==> src/rtl/ex_stage.sv <==
// Execute stage of a 5-stage RV32 pipeline. Owns the EX/MEM register.
// Single-cycle ALU for codes 0-10, iterative restoring divider for 11-14.
// Divides by zero and the signed overflow case complete in one cycle.
module ex_stage #(
    parameter int XLEN     = 32,
    parameter int DIV_BITS = 1
) (
    input  logic            clock,
    input  logic            reset,
    input  logic            flush,
    input  logic            id_valid,
    input  logic [1:0]      wb_ctl,
    input  logic [2:0]      m_ctl,
    input  logic            alusrc,
    input  logic [4:0]      alu_ctl,
    input  logic [XLEN-1:0] rdata1,
    input  logic [XLEN-1:0] rdata2,
    input  logic [XLEN-1:0] imm,
    input  logic [4:0]      rd,
    output logic            ex_stall,
    output logic [1:0]      wb_ctlout,
    output logic            branch,
    output logic            memread,
    output logic            memwrite,
    output logic            zero,
    output logic [XLEN-1:0] alu_result,
    output logic [XLEN-1:0] rdata2out,
    output logic [4:0]      five_bit_muxout
);

    localparam int STEPS = XLEN / DIV_BITS;
    localparam int CW    = $clog2(STEPS + 1);
    localparam int SW    = $clog2(XLEN);
    localparam logic [CW-1:0]   LAST  = CW'(STEPS - 1);
    localparam logic [XLEN-1:0] ONES  = {XLEN{1'b1}};
    localparam logic [XLEN-1:0] MINV  = {1'b1, {(XLEN-1){1'b0}}};
    localparam logic [XLEN-1:0] ZEROV = {XLEN{1'b0}};

    typedef enum logic [1:0] {
        S_IDLE = 2'd0,
        S_DIV  = 2'd1,
        S_DONE = 2'd2
    } state_t;

    state_t state_q, state_d;
    logic [CW-1:0]   cnt_q, cnt_d;
    logic [XLEN-1:0] rem_q, rem_d, quo_q, quo_d, dvs_q, dvs_d;
    logic            q_neg_q, q_neg_d, r_neg_q, r_neg_d, rem_sel_q, rem_sel_d;
    logic [1:0]      hwb_q, hwb_d;
    logic [2:0]      hm_q, hm_d;
    logic [4:0]      hrd_q, hrd_d;
    logic [XLEN-1:0] hst_q, hst_d;
    logic [1:0]      wb_ctlout_q, wb_ctlout_d;
    logic [2:0]      m_out_q, m_out_d;
    logic            zero_q, zero_d;
    logic [XLEN-1:0] alu_result_q, alu_result_d, rdata2out_q, rdata2out_d;
    logic [4:0]      rd_out_q, rd_out_d;

    logic [XLEN-1:0] op_b_s, alu_res_s, abs_a_s, abs_b_s, done_res_s;
    logic [XLEN-1:0] step_quo_s, step_rem_s;
    logic [XLEN:0]   rem_t_s;
    logic            is_div_s, signed_op_s, div_zero_s, div_ovf_s, accept_s;
    logic            a_neg_s, b_neg_s;

    assign op_b_s      = alusrc ? imm : rdata2;
    assign is_div_s    = (alu_ctl >= 5'd11) && (alu_ctl <= 5'd14);
    assign signed_op_s = (alu_ctl == 5'd11) || (alu_ctl == 5'd13);
    assign div_zero_s  = (op_b_s == ZEROV);
    assign div_ovf_s   = signed_op_s && (rdata1 == MINV) && (op_b_s == ONES);
    assign a_neg_s     = signed_op_s && rdata1[XLEN-1];
    assign b_neg_s     = signed_op_s && op_b_s[XLEN-1];
    assign abs_a_s     = a_neg_s ? (ZEROV - rdata1) : rdata1;
    assign abs_b_s     = b_neg_s ? (ZEROV - op_b_s) : op_b_s;
    // Only a regular divide (not zero divisor, not overflow) enters the FSM.
    assign accept_s    = (state_q == S_IDLE) && id_valid && is_div_s && !flush
                         && !div_zero_s && !div_ovf_s;

    // Single-cycle ALU result, including the special-case divides.
    always_comb begin
        alu_res_s = ZEROV;
        case (alu_ctl)
            5'd0:    alu_res_s = rdata1 + op_b_s;
            5'd1:    alu_res_s = rdata1 - op_b_s;
            5'd2:    alu_res_s = rdata1 & op_b_s;
            5'd3:    alu_res_s = rdata1 | op_b_s;
            5'd4:    alu_res_s = rdata1 ^ op_b_s;
            5'd5:    alu_res_s = rdata1 << op_b_s[SW-1:0];
            5'd6:    alu_res_s = rdata1 >> op_b_s[SW-1:0];
            5'd7:    alu_res_s = $unsigned($signed(rdata1) >>> op_b_s[SW-1:0]);
            5'd8:    alu_res_s = {{(XLEN-1){1'b0}}, ($signed(rdata1) < $signed(op_b_s))};
            5'd9:    alu_res_s = {{(XLEN-1){1'b0}}, (rdata1 < op_b_s)};
            5'd10:   alu_res_s = rdata1 * op_b_s;
            5'd11:   alu_res_s = div_zero_s ? ONES : (div_ovf_s ? MINV : ZEROV);
            5'd12:   alu_res_s = div_zero_s ? ONES : ZEROV;
            5'd13:   alu_res_s = div_zero_s ? rdata1 : ZEROV;
            5'd14:   alu_res_s = div_zero_s ? rdata1 : ZEROV;
            default: alu_res_s = ZEROV;
        endcase
    end

    // One restoring-division step retiring DIV_BITS quotient bits.
    always_comb begin
        rem_t_s    = {1'b0, rem_q};
        step_quo_s = quo_q;
        for (int i = 0; i < DIV_BITS; i++) begin
            rem_t_s    = {rem_t_s[XLEN-1:0], step_quo_s[XLEN-1]};
            step_quo_s = {step_quo_s[XLEN-2:0], 1'b0};
            if (rem_t_s >= {1'b0, dvs_q}) begin
                rem_t_s       = rem_t_s - {1'b0, dvs_q};
                step_quo_s[0] = 1'b1;
            end else begin
                step_quo_s[0] = 1'b0;
            end
        end
        step_rem_s = rem_t_s[XLEN-1:0];
    end

    // Sign fix-up of the finished division and quotient/remainder select.
    always_comb begin
        if (rem_sel_q) begin
            done_res_s = r_neg_q ? (ZEROV - rem_q) : rem_q;
        end else begin
            done_res_s = q_neg_q ? (ZEROV - quo_q) : quo_q;
        end
    end

    // Divider FSM next state: flush always returns to IDLE.
    always_comb begin
        state_d = state_q;
        if (flush) begin
            state_d = S_IDLE;
        end else begin
            case (state_q)
                S_IDLE:  state_d = accept_s ? S_DIV : S_IDLE;
                S_DIV:   state_d = (cnt_q == LAST) ? S_DONE : S_DIV;
                S_DONE:  state_d = S_IDLE;
                default: state_d = S_IDLE;
            endcase
        end
    end

    // Stall output: high on acceptance and through every divide step.
    always_comb begin
        ex_stall = accept_s || (state_q == S_DIV);
    end

    // Divider datapath and EX/MEM register next values (bubble by default).
    always_comb begin
        cnt_d = cnt_q;  rem_d = rem_q;  quo_d = quo_q;  dvs_d = dvs_q;
        q_neg_d = q_neg_q;  r_neg_d = r_neg_q;  rem_sel_d = rem_sel_q;
        hwb_d = hwb_q;  hm_d = hm_q;  hrd_d = hrd_q;  hst_d = hst_q;
        wb_ctlout_d  = 2'b00;
        m_out_d      = 3'b000;
        alu_result_d = ZEROV;
        zero_d       = 1'b1;
        rdata2out_d  = rdata2;
        rd_out_d     = rd;
        if (flush) begin
            cnt_d = {CW{1'b0}};
        end else begin
            case (state_q)
                S_IDLE: begin
                    if (accept_s) begin
                        cnt_d     = {CW{1'b0}};
                        rem_d     = ZEROV;
                        quo_d     = abs_a_s;
                        dvs_d     = abs_b_s;
                        q_neg_d   = a_neg_s ^ b_neg_s;
                        r_neg_d   = a_neg_s;
                        rem_sel_d = (alu_ctl == 5'd13) || (alu_ctl == 5'd14);
                        hwb_d     = wb_ctl;
                        hm_d      = m_ctl;
                        hrd_d     = rd;
                        hst_d     = rdata2;
                    end else if (id_valid) begin
                        wb_ctlout_d  = wb_ctl;
                        m_out_d      = m_ctl;
                        alu_result_d = alu_res_s;
                        zero_d       = (alu_res_s == ZEROV);
                    end else begin
                        zero_d = 1'b1;
                    end
                end
                S_DIV: begin
                    rem_d = step_rem_s;
                    quo_d = step_quo_s;
                    cnt_d = cnt_q + CW'(1);
                end
                S_DONE: begin
                    wb_ctlout_d  = hwb_q;
                    m_out_d      = hm_q;
                    alu_result_d = done_res_s;
                    zero_d       = (done_res_s == ZEROV);
                    rdata2out_d  = hst_q;
                    rd_out_d     = hrd_q;
                end
                default: begin
                    cnt_d = {CW{1'b0}};
                end
            endcase
        end
    end

    // State, divider and EX/MEM registers with synchronous reset.
    always_ff @(posedge clock) begin
        if (reset) begin
            state_q <= S_IDLE;  cnt_q <= {CW{1'b0}};
            rem_q <= ZEROV;  quo_q <= ZEROV;  dvs_q <= ZEROV;
            q_neg_q <= 1'b0;  r_neg_q <= 1'b0;  rem_sel_q <= 1'b0;
            hwb_q <= 2'b00;  hm_q <= 3'b000;  hrd_q <= 5'd0;  hst_q <= ZEROV;
            wb_ctlout_q <= 2'b00;  m_out_q <= 3'b000;  zero_q <= 1'b0;
            alu_result_q <= ZEROV;  rdata2out_q <= ZEROV;  rd_out_q <= 5'd0;
        end else begin
            state_q <= state_d;  cnt_q <= cnt_d;
            rem_q <= rem_d;  quo_q <= quo_d;  dvs_q <= dvs_d;
            q_neg_q <= q_neg_d;  r_neg_q <= r_neg_d;  rem_sel_q <= rem_sel_d;
            hwb_q <= hwb_d;  hm_q <= hm_d;  hrd_q <= hrd_d;  hst_q <= hst_d;
            wb_ctlout_q <= wb_ctlout_d;  m_out_q <= m_out_d;  zero_q <= zero_d;
            alu_result_q <= alu_result_d;  rdata2out_q <= rdata2out_d;
            rd_out_q <= rd_out_d;
        end
    end

    assign wb_ctlout       = wb_ctlout_q;
    assign branch          = m_out_q[2];
    assign memread         = m_out_q[1];
    assign memwrite        = m_out_q[0];
    assign zero            = zero_q;
    assign alu_result      = alu_result_q;
    assign rdata2out       = rdata2out_q;
    assign five_bit_muxout = rd_out_q;

endmodule

==> config.mk <==
export PLATFORM = asap7
export DESIGN_NAME = ex_stage
export DESIGN_NICKNAME = d
export VERILOG_FILES = /design/src/rtl/ex_stage.sv
export SDC_FILE = /design/constraint.sdc
export NUM_CORES = 2
export LEC_CHECK = 0
export BUFFER_PORTS_ARGS = -buffer_cell BUFx4_ASAP7_75t_R
export CAP_MARGIN = 15
export CORE_MARGIN = 1.5
export CORE_UTILIZATION = 60
export CORNER = WC
export CTS_CLUSTER_DIAMETER = 40
export DETAILED_ROUTE_END_ITERATION = 6
export GPL_ROUTABILITY_DRIVEN = 1
export PLACE_DENSITY_LB_ADDON = 0.08
export RECOVER_POWER = 50
export REMOVE_ABC_BUFFERS = 1
export SLEW_MARGIN = 20
export SYNTH_ARGS = -nofsm -noshare
export SYNTH_HDL_FRONTEND = slang
export SYNTH_SLANG_ARGS = --single-unit
==> constraint.sdc <==
# times in ps, capacitances in fF
create_clock -name clock -period 3580 [get_ports clock]
set_input_delay 537 -clock clock [delete_from_list [all_inputs] [get_ports clock]]
set_output_delay 537 -clock clock [all_outputs]
set_load 5 [all_outputs]
Yosys cells after proc, flatten, opt, wreduce, memory -nomap -nowiden
Index checks and enable logic that the tools add are counted.

storage, ports and cells
  bits in registers = 224
  bits of input ports = 116

cells by class
  add/sub/neg operators = 8
  $mul = 1
  $lt $le $gt $ge = 5
  equality and inequality tests = 20
  shift-type cells = 3
  mux-type cells = 39
  bitwise logic cells = 6
  reductions and logical operators = 27

operators by type and width
  kind                                                                    count
  32-bit 2-to-1 mux                                                       17
  32-bit one-hot mux with 14 select lines                                 1
  32-bit one-hot mux with 2 select lines                                  3
  1-bit by 32-bit subtractor with 32-bit output (first input constant)    4
  32-bit zero test                                                        3
  32-bit equality test (second input constant)                            2
  32-bit less-than comparator                                             2
  32-bit subtractor                                                       2
  5-bit by 4-bit equality test with 1-bit output (second input constant)  7
  33-bit by 32-bit greater-or-equal comparator with 1-bit output          1
  32-bit adder                                                            1
  32-bit AND                                                              1
  32-bit by 32-bit multiplier with 32-bit output                          1
  32-bit bitwise OR                                                       1
  32-bit by 5-bit << shifter with 32-bit output                           1
  32-bit by 5-bit >> shifter with 32-bit output                           1
  32-bit by 5-bit >>> shifter with 32-bit output                          1
  32-bit XOR                                                              1
  5-bit by 3-bit equality test with 1-bit output (second input constant)  4
  6-bit one-hot mux with 3 select lines                                   1
  5-bit by 2-bit equality test with 1-bit output (second input constant)  2
  1-bit logical AND                                                       10
  5-bit 2-to-1 mux                                                        2
  2-bit one-hot mux with 2 select lines                                   2
  other kinds (24)                                                        38

Longest topological paths before layout
  depth after elaboration = 12
  depth in mapped cells = 45
  gate-level depth less buffers = 37

Worst setup path before layout
No wires, ideal clock.

  path type = in2reg
  start point = in alusrc
  end point = reg zero_q (netlist: zero)
  library setup time = 28.6 ps
  arrival time = 2544.3 ps
  data required time = 3551.4 ps
  path slack = 1007.0 ps
  stages = 41
  cell sequence = INVx1 BUFx2 AOI21x1 INVx1 BUFx2 BUFx2 BUFx2 BUFx2 BUFx2 BUFx2 BUFx2 AND2x2 FAx1 INVx1 FAx1 INVx1 FAx1 INVx1 [5 not listed] INVx1 FAx1 OA22x2 OA31x2 OA31x2 AO211x2 AO221x1 OA211x2 OA21x2 OR3x1 OA211x2 XNOR2x2 AND2x2 OR4x1 NOR2x1 AND5x1 AND5x1 AO31x2

on the way
  longest elaborated chain between the ends = 11
  elaborated cells on any way between the ends = 29

RTL lines
  element                                                                                 line  RTL
  start: declaration                                                                      14    input logic alusrc,
  32-bit 2-to-1 mux *                                                                     65    assign op_b_s = alusrc ? imm : rdata2;
  branches (longest 7 deep; another with 32-bit by 32-bit multiplier with 32-bit output)  -
  1-bit 2-to-1 mux *                                                                      163   if (accept_s) begin
  1-bit one-hot mux with 2 select lines *                                                 161   case (state_q)
  1-bit 2-to-1 mux *                                                                      158   if (flush) begin
  end signal: assignment                                                                  218   wb_ctlout_q <= wb_ctlout_d; m_out_q <= m_out_d; zero_q <= zero_d;
  end: declaration                                                                        55    logic zero_q, zero_d;

Mark *: on every way between the ends.
A chain may end at the register's enable or synchronous reset.

Final worst setup path
Same ends and word-level chain as after synthesis.

==> results.cfg <==
[run_status]
outcome = finished with violations
failed_checks = slew limit

[min_path]
hold_class = register to register
min-delay-start = rem_q[4]
min_path_cells = 1
hold_end = rem_q[4]

[detailed_routing]
firstDrtPassIters = 4
wirelength_um = 17960
antenna_left = 0
drc = 0
wl_per_cell_um = 3.181
drt-initial-drc-count = 1206
avgViaCountPerCell = 8.659
route.vias.total = 48890

[worst_setup_path]
criticalPathCategory = input port to register
cp.arrival_ps = 2864
r2r_start = rem_q[0]
crit_buf_inv = 7
end_kind = register
r2r_end = rem_q[11]
reg2regPathDepth = 19
critPathMaxStageDelay_ps = 217
start_kind = input port
slowest_stage = INVx1
crit_family = buffers and inverters
cp_common_cell = FAx1
r2r_setup_slack_ps = 2368
required_ps = 3675
worst-path-max-fanout = 45

[cells_and_area]
instances_no_fill = 5646
diodes = 0
nFillCells = 6013
finalNetCount = 5859
syn_to_final_growth_pct = 0.4306
drive_gt1_frac = 0.4136

[timing]
rsz0062_at_grt = false
period_share = 0.7733
relSlewSlack = -0.5275
slew_violations = 172
finalHoldViolations = 0
setup_viol = 0
fin_worst_skew_ps = 10.87
fin_crit_ps = 2768
fmax_mhz = 361.2
final_critical_path_setup_slack_ps = 811.7
tightest_slew_ps = 488.8
tns_ps = 0

[yosys]
synth_top_area_share = 0.1325
synth.ff_latch_count = 224
synth_cells = 5580
synth_largest_area_cell = FAx1
yosysSeqAreaShare = 0.1066
yosys.cell_count.top_type = INVx1
synth.distinct_cells = 45
synth_warnings = 1
synthTopCellsByArea = FAx1 (13%), DFFHQNx1 (11%), AND2x2 (10%), XNOR2x2 (8.7%), BUFx2 (6.5%)
async_reset_ff_frac = 0
ys.flop_type = DFFHQNx1
avgSynthCellArea_um2 = 0.1098
synth_top_cells_by_count = INVx1 (866), AND2x2 (718), BUFx2 (545)
syn-cell-area_um2 = 612.9

[floorplan]
die_area_um2 = 1222
io_pins = 192
start_util = 0.6080
rows = 117
die_w_um = 34.96
core_region_area_um2 = 1008
die_h_um = 34.96

[grt]
grt_pass1_vias = 43600
grt_max_degree = 101
track_usage = 0.1705
grt_pass1_wl_um = 26100
overflow = 0

[power]
switching_share = 0.4602
netSwitchingPower_uw = 679.8
power_frac_seq = 0.042
p_int_uw = 790.1
comb_power_share = 0.928
vdd_drop_max_mv = 4.808
clkPwrFrac = 0.029
p_leak_nw = 7368
power-per-cell-area_nw_per_um2 = 2400

[placement]
gp_congestion = 0.6895
dp.cells = 5612
place_ws_ps = 902.0
post-dp-hpwl_um = 13870
io_buffers = 191

[clock_tree]
clk_pin_slew_worst_paths_ps = 22
cts_inserted_buffers = 14
root_buffer = BUFx8
cts_hold_buf = 0
cts_tree = built
htree_levels = 1
clkLatencyLatePin_ps = 119
cts_setup_buffers = 0
clk_path_buf_depth = 3
cts.sinks = 224
cts_resized = 0

[flow_run]
maxCapViolCount = 0
[flip-flops by register name (all words and copies together) (netlist names), 3 cells and up]
| register | cells |
|---|---|
| quo_q | 32 |
| dvs_q | 32 |
| hst_q | 32 |
| hm_q | 3 |
| rdata2out | 32 |
| m_out_q | 3 |
| cnt_q | 6 |
| hrd_q | 5 |
| alu_result | 32 |
| five_bit_muxout | 5 |
| rem_q | 32 |
[layer usage]
metal | GRT usage | routed length (µm) | up-vias
M3 | 0.3570 | 8925 | 4117
M2 | 0.3746 | 5618 | 27390
M1 | - | - | 16820
M5 | 0.05058 | 874 | 16
M6 | 0.00004984 | 9 | 4
M4 | 0.04561 | 2517 | 536
M7 | 0.001404 | 17 | -
[cell usage in the layout (no fill, tap or decap), types with 13 or more instances in the layout]
cell / count
OR2x2: 99
AO32x1: 41
OA21x2: 153
OR4x1: 28
AO21x1: 372
XNOR2x2: 334
OR3x1: 133
AOI211x1: 57
DFFHQNx1: 222
XOR2x2: 105
AND3x1: 183
FAx1: 398
BUFx2: 85
NOR2x1: 139
AND2x2: 718
OAI21x1: 74
NAND2x1: 285
AO211x2: 26
OA31x2: 13
AO22x1: 25
AOI21x1: 81
AO221x1: 52
OA211x2: 295
AOI22x1: 21
BUFx4: 189
AND4x1: 50
OR5x1: 22
OAI22x1: 38
INVx1: 864
AND5x1: 24
MAJx2: 104
[cell families (layout without fill, tap and decap cells)]
| logic type | after synthesis | count (layout) | share of synthesized area |
|---|---|---|---|
| AND/OR/NAND/NOR | 1706 | 1706 | 0.2505 |
| buffers and inverters | 1418 | 1191 | 0.1277 |
| AO/OA/AOI/OAI | 1291 | 1291 | 0.2456 |
| adder cells (fa/ha/maj) | 502 | 502 | 0.1548 |
| XOR/XNOR | 439 | 439 | 0.1149 |
| flip-flops | 224 | 224 | 0.1066 |
[metrics by stage]
| step | hold slack [ps] | area, µm² | util | power [mW] |
|---|---|---|---|---|
| 2_1_floorplan | 84.96 | 572.5 | - | 1.241 |
| 3_3_place_gp | 91.77 | 608.8 | 0.6039 | 1.395 |
| 3_5_place_dp | 91.19 | 609.0 | 0.6041 | 1.415 |
| 4_1_cts | 91.96 | 614.4 | 0.6094 | 1.458 |
| 5_1_grt | 95.22 | 615.6 | 0.6106 | 1.527 |
| 6_report | 92.92 | 615.6 | 0.6106 | 1.477 |
[final cells by class]
class	instances	area, µm²	share of cell area
Sequential cell	224	65.35	0.1062
Clock buffer	23	5.045	0.008195
Multi-Input combinational cell	3938	469.5	0.7627
Timing Repair Buffer	301	28.87	0.04690
Tap cell	293	8.544	0.01388
Clock inverter	1	0.3208	0.0005211
Inverter	866	37.97	0.06168
[power by group through the flow]
stage	sequential [mW]	combinational, mW	clock, mW
after floorplan	0.0644	1.18	0
after global placement	0.0646	1.33	0
after detailed placement	0.0646	1.35	0
after CTS	0.0627	1.35	0.0435
after global routing	0.0628	1.42	0.0451
final	0.0627	1.37	0.0434
[worst max path at each step]
stage / start / end / slack [ps] / cells after the start
final: alusrc / zero / 812 / 33
after global routing: alusrc / zero / 772 / 33
after CTS: alusrc / zero / 1034 / 33
after detailed placement: alusrc / zero / 902 / 33
after global placement: alusrc / zero / 923 / 33
after floorplan: alusrc / zero / 369 / 37
Power figures use the tool's default switching activity.
